[config.mk]
export PLATFORM = ihp-sg13g2
export DESIGN_NAME = fetch_sequencer
export DESIGN_NICKNAME = d
export VERILOG_FILES = /design/src/rtl/fetch_pkg.sv /design/src/rtl/fetch_sequencer_sat_counter.sv /design/src/rtl/fetch_sequencer.sv
export SDC_FILE = /design/constraint.sdc
export NUM_CORES = 1
export LEC_CHECK = 0
export ABC_AREA = 1
export BUFFER_PORTS_ARGS = -buffer_cell sg13g2_buf_4
export CAP_MARGIN = 20
export CORE_ASPECT_RATIO = 0.7
export CORE_UTILIZATION = 40
export DETAILED_ROUTE_END_ITERATION = 8
export PLACE_DENSITY = 0.64
export SETUP_SLACK_MARGIN = 0.4
export SLEW_MARGIN = 25
export SYNTH_ARGS = -nofsm -noshare
export SYNTH_HDL_FRONTEND = slang
export SYNTH_HIERARCHICAL = 1
export SYNTH_SLANG_ARGS = --single-unit
[constraint.sdc]
create_clock -name f_clk -period 3.85 [get_ports f_clk]
set_clock_uncertainty 0.2 [all_clocks]
set_input_delay 0 -clock f_clk [delete_from_list [all_inputs] [get_ports f_clk]]
set_output_delay 0 -clock f_clk [all_outputs]
set_load 0.05 [all_outputs]
[src/rtl/fetch_pkg.sv]
// Shared types and defaults for the fetch run-control block.
package fetch_pkg;

    localparam int PC_W_DEFAULT = 8;
    localparam int SQ_W         = 2;

    typedef enum logic [2:0] {
        IDLE   = 3'd0,
        LAUNCH = 3'd1,
        RUN    = 3'd2,
        FLUSH  = 3'd3,
        HALTED = 3'd4
    } seq_state_t;

endpackage

[src/rtl/fetch_sequencer_sat_counter.sv]
// Up-counter with synchronous clear that sticks at all-ones instead of wrapping.
module sat_counter #(
    parameter int W = 32
) (
    input  logic         f_clk,
    input  logic         f_rst,
    input  logic         en,
    input  logic         clr,
    output logic [W-1:0] count
);

    // Count register: clear wins over enable, saturate at the top.
    always_ff @(posedge f_clk or posedge f_rst) begin
        if (f_rst) begin
            count <= {W{1'b0}};
        end else if (clr) begin
            count <= {W{1'b0}};
        end else if (en && (count != {W{1'b1}})) begin
            count <= count + {{(W-1){1'b0}}, 1'b1};
        end else begin
            count <= count;
        end
    end

endmodule

[src/rtl/fetch_sequencer.sv]
// Run-control FSM driving the fetch unit: launch, branch redirect/squash,
// stall hold, HALT and watchdog stop, plus cycle/instruction counters.
module fetch_sequencer
    import fetch_pkg::*;
#(
    parameter int PC_W       = PC_W_DEFAULT,
    parameter int CNT_W      = 32,
    parameter int BR_PENALTY = 1,
    parameter int MAX_CYCLES = 0
) (
    input  logic             f_clk,
    input  logic             f_rst,
    input  logic             go_i,
    input  logic [PC_W-1:0]  go_addr_i,
    input  logic             stall_i,
    input  logic             branch_i,
    input  logic             cond_i,
    input  logic [PC_W-1:0]  br_target_i,
    input  logic             halt_instr_i,
    output logic             start_o,
    output logic [PC_W-1:0]  start_addr_o,
    output logic             taken_o,
    output logic [PC_W-1:0]  target_o,
    output logic             halt_o,
    output logic             squash_o,
    output logic             busy_o,
    output logic             done_o,
    output logic             timeout_o,
    output logic [CNT_W-1:0] cycle_count_o,
    output logic [CNT_W-1:0] instr_count_o
);

    localparam logic             WD_EN   = (MAX_CYCLES > 0);
    localparam logic [CNT_W-1:0] WD_LAST = CNT_W'((MAX_CYCLES > 0) ? (MAX_CYCLES - 1) : 0);
    localparam logic [SQ_W-1:0]  SQ_INIT = SQ_W'(BR_PENALTY);

    seq_state_t       state_r;
    logic [PC_W-1:0]  addr_r;
    logic [SQ_W-1:0]  squash_cnt_r;
    logic             timeout_r;

    logic [CNT_W-1:0] cycle_cnt_s;
    logic [CNT_W-1:0] instr_cnt_s;
    logic             active_s;
    logic             launch_s;
    logic             wd_hit_s;
    logic             take_s;
    logic             halt_hit_s;
    logic             issue_s;

    assign active_s      = (state_r == RUN) || (state_r == FLUSH);
    assign launch_s      = (state_r == LAUNCH);
    assign wd_hit_s      = WD_EN && active_s && (cycle_cnt_s == WD_LAST);
    assign timeout_o     = timeout_r;
    assign cycle_count_o = cycle_cnt_s;
    assign instr_count_o = instr_cnt_s;

    sat_counter #(.W(CNT_W)) u_cycle_cnt (
        .f_clk (f_clk),
        .f_rst (f_rst),
        .en    (active_s),
        .clr   (launch_s),
        .count (cycle_cnt_s)
    );

    sat_counter #(.W(CNT_W)) u_instr_cnt (
        .f_clk (f_clk),
        .f_rst (f_rst),
        .en    (issue_s),
        .clr   (launch_s),
        .count (instr_cnt_s)
    );

    // Fetch-side outputs and per-cycle decisions, decoded from state and live inputs.
    always_comb begin
        start_o      = 1'b0;
        start_addr_o = {PC_W{1'b0}};
        taken_o      = 1'b0;
        target_o     = {PC_W{1'b0}};
        halt_o       = 1'b1;
        squash_o     = 1'b0;
        busy_o       = 1'b0;
        done_o       = 1'b0;
        take_s       = 1'b0;
        halt_hit_s   = 1'b0;
        issue_s      = 1'b0;
        case (state_r)
            IDLE: begin
                halt_o = 1'b1;
            end
            LAUNCH: begin
                start_o      = 1'b1;
                start_addr_o = addr_r;
                halt_o       = 1'b0;
                busy_o       = 1'b1;
            end
            RUN: begin
                busy_o = 1'b1;
                // A same-cycle HALT behind a taken branch is wrong-path, so the branch wins;
                // the watchdog in turn cancels the redirect.
                if (branch_i && cond_i) begin
                    if (wd_hit_s) begin
                        halt_o = 1'b1;
                    end else begin
                        take_s   = 1'b1;
                        taken_o  = 1'b1;
                        target_o = br_target_i;
                        halt_o   = 1'b0;
                    end
                end else if (halt_instr_i) begin
                    halt_hit_s = 1'b1;
                    halt_o     = 1'b1;
                end else if (stall_i) begin
                    halt_o = 1'b1;
                end else begin
                    halt_o  = 1'b0;
                    issue_s = 1'b1;
                end
            end
            FLUSH: begin
                busy_o   = 1'b1;
                squash_o = 1'b1;
                halt_o   = stall_i;
            end
            HALTED: begin
                halt_o = 1'b1;
                done_o = 1'b1;
            end
            default: begin
                halt_o = 1'b1;
            end
        endcase
    end

    // FSM state, launch address, squash countdown and sticky watchdog flag.
    always_ff @(posedge f_clk or posedge f_rst) begin
        if (f_rst) begin
            state_r      <= IDLE;
            addr_r       <= {PC_W{1'b0}};
            squash_cnt_r <= {SQ_W{1'b0}};
            timeout_r    <= 1'b0;
        end else begin
            case (state_r)
                IDLE, HALTED: begin
                    if (go_i) begin
                        addr_r  <= go_addr_i;
                        state_r <= LAUNCH;
                    end else begin
                        state_r <= state_r;
                    end
                end
                LAUNCH: begin
                    timeout_r <= 1'b0;
                    state_r   <= RUN;
                end
                RUN: begin
                    if (wd_hit_s) begin
                        timeout_r <= 1'b1;
                        state_r   <= HALTED;
                    end else if (take_s) begin
                        squash_cnt_r <= SQ_INIT;
                        state_r      <= FLUSH;
                    end else if (halt_hit_s) begin
                        state_r <= HALTED;
                    end else begin
                        state_r <= RUN;
                    end
                end
                FLUSH: begin
                    if (wd_hit_s) begin
                        timeout_r <= 1'b1;
                        state_r   <= HALTED;
                    end else if (stall_i) begin
                        state_r <= FLUSH;
                    end else if (squash_cnt_r <= {{(SQ_W-1){1'b0}}, 1'b1}) begin
                        squash_cnt_r <= {SQ_W{1'b0}};
                        state_r      <= RUN;
                    end else begin
                        squash_cnt_r <= squash_cnt_r - {{(SQ_W-1){1'b0}}, 1'b1};
                    end
                end
                default: begin
                    state_r <= IDLE;
                end
            endcase
        end
    end

endmodule
==> results.sh <==
export IMPL_status="finished, violations left"
export IMPL_violations="fanout limit"
export IMPL_die_h_um=155
export IMPL_drt_initial_drc_count=263
export IMPL_yosysTopAreaCell="dfrbpq_1"
export IMPL_antenna_found_initial=0
export IMPL_num_rows=31
export IMPL_die_area_um2=31900
export IMPL_cts_root_buf="buf_8"
export IMPL_ys_seq_area_frac=0.461
export IMPL_port_buffers=108
export IMPL_drive_gt1_frac=0.201
export IMPL_syn_inst=613
export IMPL_crit_type="reg -> reg"
export IMPL_yosysMostFrequentCell="nand2_1"
export IMPL_hpwl_um=14200
export IMPL_postPlaceCellArea_um2=9860
export IMPL_clk_latency_ns=0.29
export IMPL_grt_pass1_wl_um=29400
export IMPL_startpoint_type="register"
export IMPL_grt_overflow_total=0
export IMPL_p_leak_uw=0.618
export IMPL_synth_seq_cells=77
export IMPL_routed_wl_metal3_um=8580
export IMPL_cp_end_kind="register"
export IMPL_insertedDiodeCount=0
export IMPL_synth_cell_types=25
export IMPL_tap_cells=0
export IMPL_wire_per_inst_um=22.7
export IMPL_critPathMaxFanout=8
export IMPL_setup_violations_final=0
export IMPL_synth_area_um2=8180
export IMPL_ant_nets=0
export IMPL_slew_violations=0
export IMPL_final_cells=821
export IMPL_fin_area_um2=11400
export IMPL_yosysWarnings=5
export IMPL_fmax_mhz=312
export IMPL_total_power_uw=3050
export IMPL_nets=843
export IMPL_coreArea_um2=20000
export IMPL_max_cap_violations=0
export IMPL_syn_avg_cell_area_um2=13.4
export IMPL_synth_ff_type="dfrbpq_1"
export IMPL_top_layer="Metal4"
export IMPL_wirelength_metal2_um=9760
export IMPL_worst_pin_slew_ns=0.289
export IMPL_ios=110
export IMPL_grt_pass1_vias=4632
export IMPL_routed_wl_metal4_um=303
export IMPL_cts_reportedPaths_clkPinSlew_ns=0.03
export IMPL_period_share=0.834
export IMPL_vdd_drop_max_uv=7600
export IMPL_period_needed_ns=3.21
export IMPL_startpoint="u_instr_cnt/count[0]"
export IMPL_die_w_um=206
export IMPL_grt_max_degree=17
export IMPL_hold_viol=0
export IMPL_routed_wl_um=18600
export IMPL_worstPathRequired_ns=3.82
export IMPL_hold_class="in -> out"
export IMPL_p_per_area_nw_per_um2=268
export IMPL_cts_tree="done"
export IMPL_initial_core_util=0.410
export IMPL_drc=0
export IMPL_clockBufferDepth=2
export IMPL_r2r_start="u_instr_cnt/count[0]"
export IMPL_slew_headroom=0.885
export IMPL_synth_area_leaders="dfrbpq_1, nand2_1, nand3_1"
export IMPL_worstPathArrival_ns=3.18
export IMPL_synth_commonest_cells="nand2_1, dfrbpq_1, inv_1, nand3_1, nor2_1"
export IMPL_track_usage=0.0786
export IMPL_htree_levels=4
export IMPL_synth_nets=636
export IMPL_dp_cells=742
export IMPL_place_congestion=0.592
export IMPL_syn_to_final_growth_pct=38.8
export IMPL_drv_fanout=1
export IMPL_via_per_inst=5.60
export IMPL_min_from="br_target_i[3]"
export IMPL_cts_sinks=77
export IMPL_cts_inserted_buffers=17
export IMPL_grt_setup_unrepaired="no"
export IMPL_vias=4600
export IMPL_final_util=0.569
export IMPL_synth_top_cell_area_share=0.461
export IMPL_dr_pass1_iters=4
export IMPL_fin_tns_setup_ns=0
timing repair:
| action | 4_1_cts | 5_1_grt |
|---|---|---|
| hold endpoints to repair | 35 | 0 |
| setup buffers | 4 | 27 |
| gates resized for setup | 1 | 13 |
| cloned | 0 | 0 |
| setup endpoints to repair | 30 | 62 |
| hold buffers | 28 | 0 |
| pin swaps | 4 | 16 |
stage by stage:
step / hold slack (ns) / worst slack [ns]
6_report: 0.0250 / 0.640
5_1_grt: 0.0342 / 0.373
4_1_cts: 0.0265 / 0.408
3_5_place_dp: -0.00962 / 0.150
3_3_place_gp: -0.0176 / 0.385
2_1_floorplan: -0.0972 / 0.738
cell families after synthesis:
logic type / count (synthesis) / synth area share
XOR/XNOR: 7 / 0.0124
other: 1 / 0.000887
buffers and inverters: 100 / 0.0783
flip-flops: 77 / 0.461
multiplexers: 4 / 0.00887
AND/OR/NAND/NOR: 405 / 0.418
AO/OA/AOI/OAI: 19 / 0.0211
sequential cells by signal, summed over array words and instances (netlist names):
signal / count
u_cycle_cnt/count: 32
addr_r: 8
squash_cnt_r: 2
u_instr_cnt/count: 32
state_r: 3
final cells by class:
class | instances | area, µm²
clock buffer | 17 | 749
clock inverter | 3 | 16.3
fill | 1128 | 8610
inverter | 72 | 397
multi-input combinational | 435 | 3760
sequential | 77 | 3780
tie | 1 | 7.26
timing repair buffer | 216 | 2650
worst max-delay path, stage by stage (launching register included):
cell	delay [ns]
dfrbpq_1	0.25
nand3_1	0.17
nor3_2	0.16
nand4_1	0.14
buf_2	0.12
nor3_2	0.13
nand4_1	0.14
buf_2	0.12
nor3_2	0.11
nand4_1	0.12
buf_4	0.11
nor3_2	0.14
nand4_1	0.14
buf_2	0.11
nor3_2	0.14
nand4_1	0.19
nand2_2	0.07
buf_1	0.15
nand2_2	0.10
buf_2	0.15
nand2_1	0.05
nand2_1	0.05
placed cells by master (no fill, tap or decap), drive strengths merged:
cell / synthesis / layout
and2: 1 / 1
buf: 28 / 205
nand4: 19 / 19
nor2: 74 / 74
nor4: 2 / 2
nand2: 156 / 156
and3: 2 / 2
o21ai: 7 / 7
nor3: 62 / 62
nand2b: 1 / 1
xor2: 1 / 1
nor2b: 17 / 17
dfrbpq: 77 / 77
dlygate4sd3: 0 / 28
a21oi: 12 / 12
xnor2: 6 / 6
tielo: 1 / 1
nand3: 71 / 71
mux2: 4 / 4
inv: 72 / 75
path summary, 6_finish.rpt:
| path | endpoint | slack, ns | cells past startpoint |
|---|---|---|---|
| max | u_instr_cnt/count[19] | 0.64 | 21 |
| min in group asynchronous | u_cycle_cnt/count[26] | 0.18 | 3 |
| max in group asynchronous | u_cycle_cnt/count[17] | 2.75 | 5 |
| min | target_o[3] | 0.03 | 3 |
| min reg2reg | squash_cnt_r[1] | 0.11 | 2 |
| max reg2reg | u_instr_cnt/count[19] | 0.64 | 21 |
power by group:
group / internal [µW] / switching (µW) / total (µW)
sequential: 1220 / 54.0 / 1270
combinational: 337 / 551 / 888
clock: 623 / 266 / 889
per-layer routing:
metal / GRT usage / vias to the layer above
Metal5: 0 / -
Metal3: 0.129 / 76
Metal1: - / 2448
Metal2: 0.192 / 2076
Metal4: 0 / 0
No activity file was read; power rests on OpenSTA's default activity.
